## config.mk

```make
export PLATFORM = ihp-sg13g2
export DESIGN_NAME = snake_hud_renderer
export DESIGN_NICKNAME = d
export VERILOG_FILES = /design/src/rtl/snake_hud_renderer_pkg.sv /design/src/rtl/hud_delay_line.sv /design/src/rtl/snake_hud_renderer.sv
export SDC_FILE = /design/constraint.sdc
export NUM_CORES = 1
export LEC_CHECK = 0
export BUFFER_PORTS_ARGS = -buffer_cell sg13g2_buf_4
export CAP_MARGIN = 20
export CORE_UTILIZATION = 30
export DETAILED_ROUTE_END_ITERATION = 8
export PLACE_DENSITY = 0.47
export SYNTH_ARGS = -nofsm -noshare
export SYNTH_HDL_FRONTEND = slang
export SYNTH_SLANG_ARGS = --single-unit
export TNS_END_PERCENT = 100
```

## constraint.sdc

```tcl
create_clock -name clock_25 -period 1.58 [get_ports clock_25]
set_input_delay 0.316 -clock clock_25 [delete_from_list [all_inputs] [get_ports clock_25]]
set_output_delay 0.316 -clock clock_25 [all_outputs]
set_load 0.1 [all_outputs]
```

## src/rtl/snake_hud_renderer_pkg.sv

```systemverilog
// Shared definitions for the Snake HUD renderer: pixel class codes, flash FSM
// state encodings and the default play-field / text geometry.
package snake_hud_renderer_pkg;

  typedef enum logic [1:0] {
    CLASS_NONE   = 2'd0,
    CLASS_BORDER = 2'd1,
    CLASS_TEXT   = 2'd2
  } pixel_class_e;

  typedef enum logic {
    ST_NORMAL = 1'b0,
    ST_FLASH  = 1'b1
  } flash_state_e;

  localparam int DEF_PIXEL_DISPLAY_BIT = 9;
  localparam int DEF_BORDER_X0         = 53;
  localparam int DEF_BORDER_Y0         = 38;
  localparam int DEF_BORDER_W          = 628;
  localparam int DEF_BORDER_H          = 413;
  localparam int DEF_BORDER_T          = 5;
  localparam int DEF_TEXT_Y0           = 460;
  localparam int DEF_TEXT_H            = 16;
  localparam int DEF_ROM_X_W           = 8;
  localparam int DEF_ROM_LATENCY       = 1;
  localparam int DEF_FLASH_BIT         = 4;

endpackage

```

## src/rtl/hud_delay_line.sv

```systemverilog
// Fixed-depth register chain used to line the HUD flags up with glyph ROM data.
// DEPTH = 0 degenerates to a plain wire.
module hud_delay_line #(
  parameter int WIDTH = 2,
  parameter int DEPTH = 1
) (
  input  logic             clock_25,
  input  logic             reset,
  input  logic [WIDTH-1:0] din,
  output logic [WIDTH-1:0] dout
);

  generate
    if (DEPTH == 0) begin : g_wire
      logic unused_s;
      assign unused_s = clock_25 ^ reset;
      assign dout     = din;
    end else begin : g_regs
      logic [WIDTH-1:0] taps_r [DEPTH];

      // Shift chain; reset empties every stage so flushed pixels stay dark
      always_ff @(posedge clock_25) begin
        if (reset) begin
          for (int i = 0; i < DEPTH; i++) taps_r[i] <= {WIDTH{1'b0}};
        end else begin
          taps_r[0] <= din;
          for (int i = 1; i < DEPTH; i++) taps_r[i] <= taps_r[i-1];
        end
      end

      assign dout = taps_r[DEPTH-1];
    end
  endgenerate

endmodule

```

## src/rtl/snake_hud_renderer.sv

```systemverilog
// Per-pixel HUD classifier: play-field border, text labels via glyph ROM,
// and a frame-counted border flash while the game is over.
module snake_hud_renderer
  import snake_hud_renderer_pkg::*;
#(
  parameter int PIXEL_DISPLAY_BIT = DEF_PIXEL_DISPLAY_BIT,
  parameter int BORDER_X0         = DEF_BORDER_X0,
  parameter int BORDER_Y0         = DEF_BORDER_Y0,
  parameter int BORDER_W          = DEF_BORDER_W,
  parameter int BORDER_H          = DEF_BORDER_H,
  parameter int BORDER_T          = DEF_BORDER_T,
  parameter int TEXT_Y0           = DEF_TEXT_Y0,
  parameter int TEXT_H            = DEF_TEXT_H,
  parameter int N_LABELS          = 2,
  parameter logic [N_LABELS*(PIXEL_DISPLAY_BIT+1)-1:0] LABEL_X0 = {10'd362, 10'd108},
  parameter logic [N_LABELS*(PIXEL_DISPLAY_BIT+1)-1:0] LABEL_W  = {10'd81, 10'd63},
  parameter int ROM_X_W           = DEF_ROM_X_W,
  parameter logic [N_LABELS*ROM_X_W-1:0] LABEL_ROM_BASE = {8'd62, 8'd0},
  parameter int ROM_LATENCY       = DEF_ROM_LATENCY,
  parameter int FLASH_BIT         = DEF_FLASH_BIT
) (
  input  logic                       clock_25,
  input  logic                       reset,
  input  logic [PIXEL_DISPLAY_BIT:0] X,
  input  logic [PIXEL_DISPLAY_BIT:0] Y,
  input  logic                       game_over,
  input  logic                       rom_data,
  output logic [ROM_X_W-1:0]         rom_x,
  output logic [3:0]                 rom_y,
  output logic                       pixel_on,
  output logic [1:0]                 pixel_class
);

  localparam int PW = PIXEL_DISPLAY_BIT + 1;
  localparam int CW = FLASH_BIT + 1;
  localparam int BX1 = BORDER_X0 + BORDER_W - 1;
  localparam int BY1 = BORDER_Y0 + BORDER_H - 1;

  int                 x_s, y_s;
  logic               in_band_s, in_outer_s, in_inner_s, border_s, border_vis_s;
  logic               frame_start_s, text_hit_s;
  int                 label_lo_s [N_LABELS];
  int                 label_hi_s [N_LABELS];
  logic [N_LABELS-1:0] label_hit_s;
  logic [ROM_X_W-1:0] label_addr_s [N_LABELS];
  logic [ROM_X_W-1:0] rom_x_s;
  logic [3:0]         rom_y_s;

  flash_state_e       state_r, state_nx_s;
  logic [CW-1:0]      frame_cnt_r, frame_cnt_nx_s;

  logic [ROM_X_W-1:0] rom_x_r;
  logic [3:0]         rom_y_r;
  logic               border_q_r, text_q_r, border_d_s, text_d_s;
  pixel_class_e       class_s;
  logic [1:0]         pixel_class_r;
  logic               pixel_on_r;

  assign x_s = int'(X);
  assign y_s = int'(Y);

  // Stage 0 geometry: band, border ring and per-label hit/address
  always_comb begin
    in_band_s  = (y_s >= TEXT_Y0) && (y_s <= TEXT_Y0 + TEXT_H - 1);
    in_outer_s = (x_s >= BORDER_X0) && (x_s <= BX1) && (y_s >= BORDER_Y0) && (y_s <= BY1);
    in_inner_s = (x_s >= BORDER_X0 + BORDER_T) && (x_s <= BX1 - BORDER_T) &&
                 (y_s >= BORDER_Y0 + BORDER_T) && (y_s <= BY1 - BORDER_T);
    border_s   = in_outer_s && !in_inner_s && !in_band_s;
    rom_y_s    = in_band_s ? 4'(y_s - TEXT_Y0) : 4'd0;
    for (int i = 0; i < N_LABELS; i++) begin
      label_lo_s[i]   = int'(LABEL_X0[i*PW +: PW]);
      label_hi_s[i]   = label_lo_s[i] + int'(LABEL_W[i*PW +: PW]) - 1;
      label_hit_s[i]  = in_band_s && (x_s >= label_lo_s[i]) && (x_s <= label_hi_s[i]);
      label_addr_s[i] = ROM_X_W'(x_s - label_lo_s[i] +
                                 int'(LABEL_ROM_BASE[i*ROM_X_W +: ROM_X_W]));
    end
    // Walk downwards so the lowest-index label overrides on overlap
    text_hit_s = 1'b0;
    rom_x_s    = {ROM_X_W{1'b0}};
    for (int i = N_LABELS - 1; i >= 0; i--) begin
      rom_x_s    = label_hit_s[i] ? label_addr_s[i] : rom_x_s;
      text_hit_s = text_hit_s | label_hit_s[i];
    end
  end

  // Flash FSM next state; entering FLASH clears the counter even on a frame start
  always_comb begin
    state_nx_s     = state_r;
    frame_cnt_nx_s = frame_cnt_r;
    frame_start_s  = (X == {PW{1'b0}}) && (Y == {PW{1'b0}});
    case (state_r)
      ST_NORMAL: begin
        if (game_over) begin
          state_nx_s     = ST_FLASH;
          frame_cnt_nx_s = {CW{1'b0}};
        end else begin
          state_nx_s     = ST_NORMAL;
          frame_cnt_nx_s = frame_start_s ? frame_cnt_r + CW'(1'b1) : frame_cnt_r;
        end
      end
      ST_FLASH: begin
        state_nx_s     = game_over ? ST_FLASH : ST_NORMAL;
        frame_cnt_nx_s = frame_start_s ? frame_cnt_r + CW'(1'b1) : frame_cnt_r;
      end
      default: begin
        state_nx_s     = ST_NORMAL;
        frame_cnt_nx_s = {CW{1'b0}};
      end
    endcase
  end

  // Flash FSM state and frame counter registers
  always_ff @(posedge clock_25) begin
    if (reset) begin
      state_r     <= ST_NORMAL;
      frame_cnt_r <= {CW{1'b0}};
    end else begin
      state_r     <= state_nx_s;
      frame_cnt_r <= frame_cnt_nx_s;
    end
  end

  assign border_vis_s = (state_r == ST_NORMAL) ? 1'b1 : ~frame_cnt_r[FLASH_BIT];

  // Stage 1 registers: ROM address and flags (visibility folded in here)
  always_ff @(posedge clock_25) begin
    if (reset) begin
      rom_x_r    <= {ROM_X_W{1'b0}};
      rom_y_r    <= 4'd0;
      border_q_r <= 1'b0;
      text_q_r   <= 1'b0;
    end else begin
      rom_x_r    <= rom_x_s;
      rom_y_r    <= rom_y_s;
      border_q_r <= border_s && border_vis_s;
      text_q_r   <= text_hit_s;
    end
  end

  hud_delay_line #(
    .WIDTH (2),
    .DEPTH (ROM_LATENCY)
  ) u_flag_delay (
    .clock_25 (clock_25),
    .reset    (reset),
    .din      ({border_q_r, text_q_r}),
    .dout     ({border_d_s, text_d_s})
  );

  // Final classification: lit text beats border
  always_comb begin
    class_s = CLASS_NONE;
    if (text_d_s && rom_data) begin
      class_s = CLASS_TEXT;
    end else if (border_d_s) begin
      class_s = CLASS_BORDER;
    end else begin
      class_s = CLASS_NONE;
    end
  end

  // Output registers
  always_ff @(posedge clock_25) begin
    if (reset) begin
      pixel_class_r <= 2'd0;
      pixel_on_r    <= 1'b0;
    end else begin
      pixel_class_r <= class_s;
      pixel_on_r    <= (class_s != CLASS_NONE);
    end
  end

  assign rom_x       = rom_x_r;
  assign rom_y       = rom_y_r;
  assign pixel_class = pixel_class_r;
  assign pixel_on    = pixel_on_r;

endmodule

```

==> results of run 1 <==
[registers in the layout, summed over array words and instances, names as in the netlist]
name and flops:
rom_x 8, frame_cnt_r 5, rom_y 4, pixel_class 2
u_flag_delay.g_regs.taps_r 2, border_q_r 1, pixel_on 1, state_r 1
text_q_r 1
[worst paths after layout]
kind / startpoint / to / slack (ns) / cells after the start
setup / recovery: Y[9] / frame_cnt_r[4] / 0.33 / 6
hold / removal: text_q_r / u_flag_delay.g_regs.taps_r[0][0] / 0.26 / 1
setup reg to reg: frame_cnt_r[0] / frame_cnt_r[4] / 0.76 / 4
hold reg to reg: text_q_r / u_flag_delay.g_regs.taps_r[0][0] / 0.26 / 1
[metrics by stage]
| stage | cells | worst slack (ns) | hold slack, ns |
|---|---|---|---|
| finish | 223 | 0.331 | 0.264 |
| CTS | 223 | 0.316 | 0.267 |
| floorplan | 173 | 0.374 | 0.246 |
| global placement | 215 | 0.121 | 0.249 |
| detailed placement | 215 | 0.0973 | 0.251 |
| global route | 223 | 0.202 | 0.258 |
[placed cells by master (no fill, tap or decap)]
cell type,n
nand2_1,10
or2_1,2
xor2_1,1
and4_1,3
nor3_1,6
nand4_1,5
nor2_1,10
buf_1,8
a21oi_2,7
nand3b_1,2
dfrbpq_1,25
mux2_1,1
and2_1,6
a221oi_1,1
a22oi_1,1
a21o_1,4
tiehi,25
xnor2_1,8
o21ai_1,7
nand2b_1,7
inv_1,13
nand3_1,4
buf_4,43
and4_2,1
buf_2,1
nor3_2,1
nor2b_1,8
a21oi_1,5
nor4_1,5
or2_2,1
nor4_2,2
[report_power, final]
group          switching [mW]  total, mW  internal, mW
clock network           0.142      0.265         0.123
registers            0.000739      0.858         0.857
logic                  0.0605      0.116        0.0555
[worst reg2reg max path, stage by stage, from the launching register on]
cell      delay, ns
dfrbpq_1       0.21
nand2_1        0.10
nor4_1         0.22
xnor2_1        0.14
nor2_1         0.04
[kinds of logic (layout without fill, tap and decap cells)]
| logic type | count (synthesis) | in the layout | share of synthesized area, % |
|---|---|---|---|
| muxes | 1 | 1 | 0.728 |
| buffers and inverters | 15 | 65 | 4.66 |
| and+or+nand+nor | 73 | 73 | 28.5 |
| AOI/OAI and AO/OA | 25 | 25 | 11.5 |
| other | 1 | 25 | 0.291 |
| xor gates and xnor gates | 9 | 9 | 5.24 |
| DFF | 25 | 25 | 49.1 |
[final cells by class]
type	instances	area share, %
clock buffer	5	2.19
tie	25	5.48
multi-input combinational	108	34.6
clock inverter	3	0.493
sequential	25	37.0
inverter	10	1.64
timing repair buffer	47	18.7
[per-layer routing]
layer | share of wire (%) | track usage, %
Metal2 | 55 | 11.0
Metal3 | 45 | 7.25
Metal4 | 0 | 0
Metal5 | 0 | 0
==> metrics.md, run 1 <==
| Metric | Value |
|---|---|
| Tmin final | 1.25 ns |
| Primary FF master, synth | dfrbpq_1 |
| Top-count cell post-synth | dfrbpq_1 |
| Pre-antenna DRT Iters | 3 |
| N_diodes | 0 |
| Initial antenna violation count | 0 |
| Crit path max-delay family | simple AND/OR/NAND/NOR gates |
| Critical-path cell list | buf_4, nor4_2, nand4_1, nor4_1, xnor2_1, nor2_1 |
| Relative slew slack | 87.7% |
| Antenna Nets Post-Route | 0 |
| RSZ-0062 raised after global routing | no |
| Vias | ~1.1k |
| Crit share post-route | 79.1% |
| Tot Pwr | 1.24 mW |
| Area of the multi-input gates | 1140 sq um |
| Layout cell share with drive strength beyond 1 | 25.1% |
| Metal3 WL | 2.14 mm |
| Clock Tree Buf Depth | 2 |
| Area Overhead vs Synth | 32.9% |
| CORE AREA | 7890 sq um |
| Metal2 WL | roughly 2.6 mm |
| Register area share after synthesis | a little under 50% |
| Starting density of the core | 31.6% |
| Clock latency on the worst-skew pair | about 0.19 ns |
| Yosys Warn Count | 1 |
| Peak supply drop | around 0.0017 V |
| Mean routed wirelength per cell | roughly 21 um |
| Startpoint types | input pin |
| Final slew viol count | 0 |
| Synth area leader | dfrbpq_1 |
| HP Class | reg2reg |
| Crit path arrival time | 1.33 ns |
| Vias in the first global route | 1211 |
| Post-synthesis cell type count | 30 |
| Buf+Inv Stages, Crit Path | 1 |
| Clock slew at reported path FFs | 0.05 ns |
| Routed wire length | 4.74 mm |
| Core Rows | 23 |
| Setup TNS | 0 ns |
| Starting DRC count in detailed routing | 41 |
| Power Density | 374 nW/um^2 |
| Num CTS Buffers | 5 |
| Via density per instance | 5.07 |
| Final Util | 42.0% |
| Area share of the largest cell type after synthesis | 49.1% |
| Clock Tree Root | buf_4 |
| Largest net degree at the start of global routing | 9 |
| Setup Skew | 0.00269 ns |
| CTS tree | built |
| Crit. End Element | flop |
| GRT overflow | 0 |
| DR WL Metal4 | 0 um |
| Max-fanout violation count | 0 |
| Sequential cell area | 1220 sq um |
| Post-Syn Area | 2490 sq um |
| Final setup vio count | 0 |
| FF+latch count, synth | 25 |
| Fin nets | 246 |
| Status | complete, no violations |
| Hold Vio Cnt, Final | 0 |
| Actual slew at the worst max-slew pin | 0.309 ns |
| Max FO, Critical Path | 5 |
| Final Wtd Congestion | 0.524 |
| PortBufs | 38 |
| Tap Count | 0 |
| Setup bufs post-CTS | 0 |
| CP Data Required Time | 1.66 ns |
| Post-Synthesis Cells | between 100 and 150 |
| Chip Width | 126 um |
| Htree depth | 2 |
| Slowest CP cell | nand4_1 |
| Fill count | 492 |
| DP HPWL | 3.96 mm |
| Slowest stage delay, CP | 0.33 ns |
| Clock Sinks | 25 |
| Die Span Y | 126 um |
| # DRC | 0 |
| Die Area | ~16000 sq um |
| IO Count | 39 |
| Leak Pwr | 303 nW |
| Max-cap violations | 0 |
| First-pass GRT wire length | 7.70 mm |
| Synth top area cells | dfrbpq_1 (49%), xnor2_1 (4.7%), a21oi_2 (4.1%) |
| Average size of a mapped cell | 16.7 sq um |
| Cts repair resizes | 0 |
| # hold bufs at CTS | 0 |
| Achievable frequency | between 800 and 900 MHz |
| GRT Overall Usage | approximately 4.5% |
| Design Area, Final | 3310 sq um |
| DP Area | ~3200 sq um |
| Critical path class | in2reg |
| Post-synth top cells | dfrbpq_1 (25), inv_1 (10), nand2_1 (10), nor2_1 (10) |
No activity file was read; power rests on OpenSTA's default activity.
==> run 2, diff against run 1 <==
clock period = 1.2 ns   (was 1.58 ns; I/O delays follow)
==> metrics.md, run 2 (same netlist as run 1, synthesis figures left out) <==
| Metric | Value |
|---|---|
| Max-cap violations | 0 |
| Clock Sinks | 25 |
| Flop2flop setup slack | 0.42 ns |
| Tot Pwr | 1.64 mW |
| CP Data Required Time | 1.28 ns |
| First-pass GRT wire length | 8.31 mm |
| Commonest non-fill, non-tap cell in the layout | buf_4 |
| Final slew viol count | 0 |
| RSZ-0062 raised after global routing | no |
| Initial antenna violation count | 0 |
| Leak Pwr | 292 nW |
| Starting DRC count in detailed routing | 52 |
| Critical path class | in2reg |
| Final setup vio count | 0 |
| Fill count | 501 |
| Achievable frequency | a little over 900 MHz |
| Clock Tree Buf Depth | 2 |
| Htree depth | 2 |
| Clock slew at reported path FFs | 0.05 ns |
| Area Overhead vs Synth | 39.7% |
| Hold Vio Cnt, Final | 0 |
| Sequential share of power | 68.9% |
| Clock Tree Root | buf_4 |
| Mean routed wirelength per cell | between 20 and 25 um |
| Crit path arrival time | 1.17 ns |
| Pint | 1.37 mW |
| Die Area | 15900 sq um |
| Max FO, Critical Path | 5 |
| Die Span Y | 126 um |
| Cts repair resizes | 0 |
| Fin nets | 265 |
| Tmin final | roughly 1.1 ns |
| Routed wire length | 5.01 mm |
| Num CTS Buffers | 5 |
| Vias in the first global route | roughly 1.4k |
| Via density per instance | 5.17 |
| DP Area | 3390 sq um |
| Core Rows | 23 |
| Final Wtd Congestion | 0.527 |
| Peak supply drop | about 0.0055 V |
| Largest net degree at the start of global routing | 9 |
| Setup bufs post-CTS | 0 |
| Setup Skew | 0.00272 ns |
| Relative slew slack | 91.8% |
| Crit share post-route | 90.9% |
| Largest register FFs | 8 |
| Clk pwr share | 21.1% |
| Actual slew at the worst max-slew pin | 0.206 ns |
| # DRC | 0 |
| Startpoint types | input pin |
| PortBufs | 38 |
| Area of the multi-input gates | 1140 sq um |
| N_diodes | 0 |
| Commonest non-fill, non-tap cells in the layout | buf_4 (47), dfrbpq_1 (25), tiehi (25), buf_1 (22), inv_1 (13) |
| Starting density of the core | a little under a third |
| Crit. End Element | flop |
| GRT Overall Usage | between 4 and 5% |
| GRT overflow | 0 |
| Antenna Nets Post-Route | 0 |
| IO Count | 39 |
| Comb power frac | 10.0% |
| DP HPWL | 4.24 mm |
| # hold bufs at CTS | 0 |
| Layout cell share with drive strength beyond 1 | 25.2% |
| Net switching power figure | 0.269 mW |
| Sw frac | 16.4% |
| Tap Count | 0 |
| Pre-antenna DRT Iters | 4 |
| HP Class | in2reg |
| Clock latency on the worst-skew pair | 0.19 ns |
| Chip Width | 126 um |
| Power Density | about 470 nW/um^2 |
| Max-fanout violation count | 0 |
| CTS tree | built |
| CORE AREA | 7890 sq um |
| Design Area, Final | 3480 sq um |
| Status | complete, no violations |
| Vias | 1251 |
| Sequential cell area | 1220 sq um |
[run 2: final timing paths]
kind,end,start,cells past startpoint
min reg2reg,u_flag_delay.g_regs.taps_r[0][0],text_q_r,1
min,rom_y[2],Y[2],2
max,frame_cnt_r[3],Y[9],8
max reg2reg,frame_cnt_r[3],frame_cnt_r[0],4
[run 2: worst max-delay path: stages]
cell     delay [ns]
buf_4          0.06
buf_1          0.08
nor4_2         0.17
nand4_1        0.17
buf_4          0.13
nor4_1         0.16
xnor2_1        0.13
nor2_1         0.04
[run 2: stage by stage]
stage	setup slack [ns]	util, %	TNS, ns	instances	hold WS [ns]
after global placement	-0.0727	43.0	-0.250	234	0.248
final	0.109	44.1	0	242	0.195
after floorplan	0.0696	-	0	173	0.246
after CTS	0.122	44.1	0	242	0.182
after detailed placement	-0.0906	43.0	-0.512	234	0.251
after global routing	0.0596	44.1	0	242	0.174
[run 2: layout make-up]
| class | instances | area share (%) |
|---|---|---|
| flip-flops and latches | 25 | 35.2 |
| inverters | 10 | 1.56 |
| repair buffers | 66 | 22.6 |
| clock buffers | 5 | 2.08 |
| tie cells | 25 | 5.21 |
| multi-input cells | 108 | 32.9 |
| clock inverters | 3 | 0.469 |
[run 2: power by group through the flow]
stage               Combinational, mW  Sequential, mW  Clock [mW]
finish                          0.164            1.13       0.347
global placement                0.162            1.15           0
detailed placement              0.162            1.15           0
floorplan                      0.0726            1.15           0
CTS                             0.163            1.13       0.373
global route                    0.181            1.13       0.406
[run 2: metal layers]
layer / GRT usage, % / wire length (um)
Metal3: 7.66 / 2230
Metal5: 0 / 0
Metal2: 11.8 / 2720
Metal4: 0 / 55
==> run 3, diff against run 2 <==
GPL_ROUTABILITY_DRIVEN = 0   (was unset)
clock period = 1.1 ns   (was 1.2 ns; I/O delays follow)
==> metrics.md, run 3 (same netlist as run 1, synthesis figures left out) <==
| Metric | Value |
|---|---|
| IO Count | 39 |
| Relative slew slack | 91.8% |
| Tmin final | 1.05 ns |
| Via density per instance | 4.85 |
| Fin nets | 278 |
| Routed wire length | 5.07 mm |
| Die Area | between 15000 and 20000 sq um |
| # DRC | 0 |
| Clock slew at reported path FFs | 0.05 ns |
| Metal2 WL | 2.93 mm |
| GRT overflow | 0 |
| # hold bufs at CTS | 0 |
| Area Overhead vs Synth | 43.6% |
| Starting density of the core | 31.6% |
| Largest net degree at the start of global routing | 9 |
| CORE AREA | 7890 sq um |
| Final slew viol count | 0 |
| Core Rows | 23 |
| Crit path arrival time | 1.13 ns |
| Power Density | 503 nW/um^2 |
| Starting DRC count in detailed routing | 44 |
| Peak supply drop | 0.00835 V |
| Commonest non-fill, non-tap cell in the layout | buf_4 |
| Layout cell share with drive strength beyond 1 | a little under a quarter |
| GRT Overall Usage | 4.73% |
| Actual slew at the worst max-slew pin | 0.205 ns |
| Clock latency on the worst-skew pair | about 0.19 ns |
| Crit share post-route | 95.4% |
| Critical path class | in2reg |
| Hold Vio Cnt, Final | 0 |
| Chip Width | 126 um |
| Vias in the first global route | ~1.3k |
| Achievable frequency | 953 MHz |
| Clock Sinks | 25 |
| PortBufs | 38 |
| Die Span Y | roughly 130 um |
| Num CTS Buffers | 5 |
| Commonest non-fill, non-tap cells in the layout | buf_4 (46), buf_1 (36), dfrbpq_1 (25), tiehi (25), inv_1 (13) |
| Leak Pwr | 285 nW |
| Max-fanout violation count | 0 |
| Htree depth | 2 |
| Clock Tree Buf Depth | 2 |
| Final setup vio count | 0 |
| Setup WS pre-CTS | -0.163 ns |
| Antenna Nets Post-Route | 0 |
| First-pass GRT wire length | approximately 8.2 mm |
| Tap Count | 0 |
| DP HPWL | 4.27 mm |
| Largest register FFs | 8 |
| N_diodes | 0 |
| Status | complete, no violations |
| Pre-antenna DRT Iters | 4 |
| DR WL Metal4 | around 34 um |
| Mean routed wirelength per cell | 19.9 um |
| CTS tree | built |
| Max FO, Critical Path | 5 |
| Clock Tree Root | buf_4 |
| Final Util | 45.4% |
| Max-cap violations | 0 |
| Metal3 WL | 2.11 mm |
| Worst Setup Slack, final | 0.0509 ns |
| RSZ-0062 raised after global routing | no |
| Initial antenna violation count | 0 |
| Crit. End Element | flop |
| HP Class | in2reg |
| Setup Skew | 0.00216 ns |
| Startpoint types | input pin |
| CP Data Required Time | about 1.2 ns |
| Vias | 1237 |
[run 3: cell types whose count changed in the layout (fill, tap and decap cells not counted)]
cell    previous run  this run
buf_1             22        36
nor4_2             2         3
buf_4             47        46
nor4_1             5         4
[run 3: what timing repair did]
item	in CTS	in global routing
hold endpoints to repair	0	0
resized for setup	0	1
setup buffers	0	1
endpoints found under the setup margin	0	7
[run 3: worst paths after layout]
path / start / endpoint / slack (ns) / cells past startpoint
setup / recovery: Y[9] / frame_cnt_r[3] / 0.05 / 8
setup reg to reg: frame_cnt_r[0] / frame_cnt_r[3] / 0.31 / 4
hold / removal: game_over / state_r / 0.18 / 2
hold reg to reg: border_q_r / u_flag_delay.g_regs.taps_r[0][1] / 0.27 / 1
[run 3: final cells by class]
type / instances / area, sq um
clock buffers: 5 / 72.6
inverters: 10 / 54.4
clock inverters: 3 / 16.3
fillers: 504 / 4310
repair buffers: 79 / 875
flip-flops and latches: 25 / 1220
multi-input cells: 108 / 1160
tie cells: 25 / 181
[run 3: stage by stage]
stage          instance area (sq um)  setup TNS (ns)  hold WS, ns  cells  power, mW
2_1_floorplan                   2670         -0.0680        0.246    173       1.33
3_3_place_gp                    3470           -1.83        0.250    246       1.43
3_5_place_dp                    3470           -2.07        0.250    246       1.44
4_1_cts                         3560               0        0.168    254       1.82
5_1_grt                         3580               0        0.156    255       1.88
6_report                        3580               0        0.175    255       1.80
[run 3: layer usage]
| metal | vias up | part of all wire [%] | global-route usage, % |
|---|---|---|---|
| Metal5 | - | 0 | 0 |
| Metal4 | 0 | 0.67 | 0 |
| Metal3 | 12 | 42 | 7.32 |
| Metal2 | 505 | 58 | 12.2 |
| Metal1 | 720 | - | - |
[run 3: critical path, stage by stage]
cell     delay, ns
buf_4         0.06
buf_1         0.08
nor4_2        0.17
nand4_1       0.15
buf_4         0.13
nor4_1        0.16
xnor2_1       0.13
nor2_1        0.04
[run 3: power by group]
part / total (mW) / internal (mW) / switching, mW
Combinational: 0.186 / 0.0937 / 0.0927
Sequential: 1.23 / 1.23 / 0.00131
Clock: 0.381 / 0.176 / 0.204
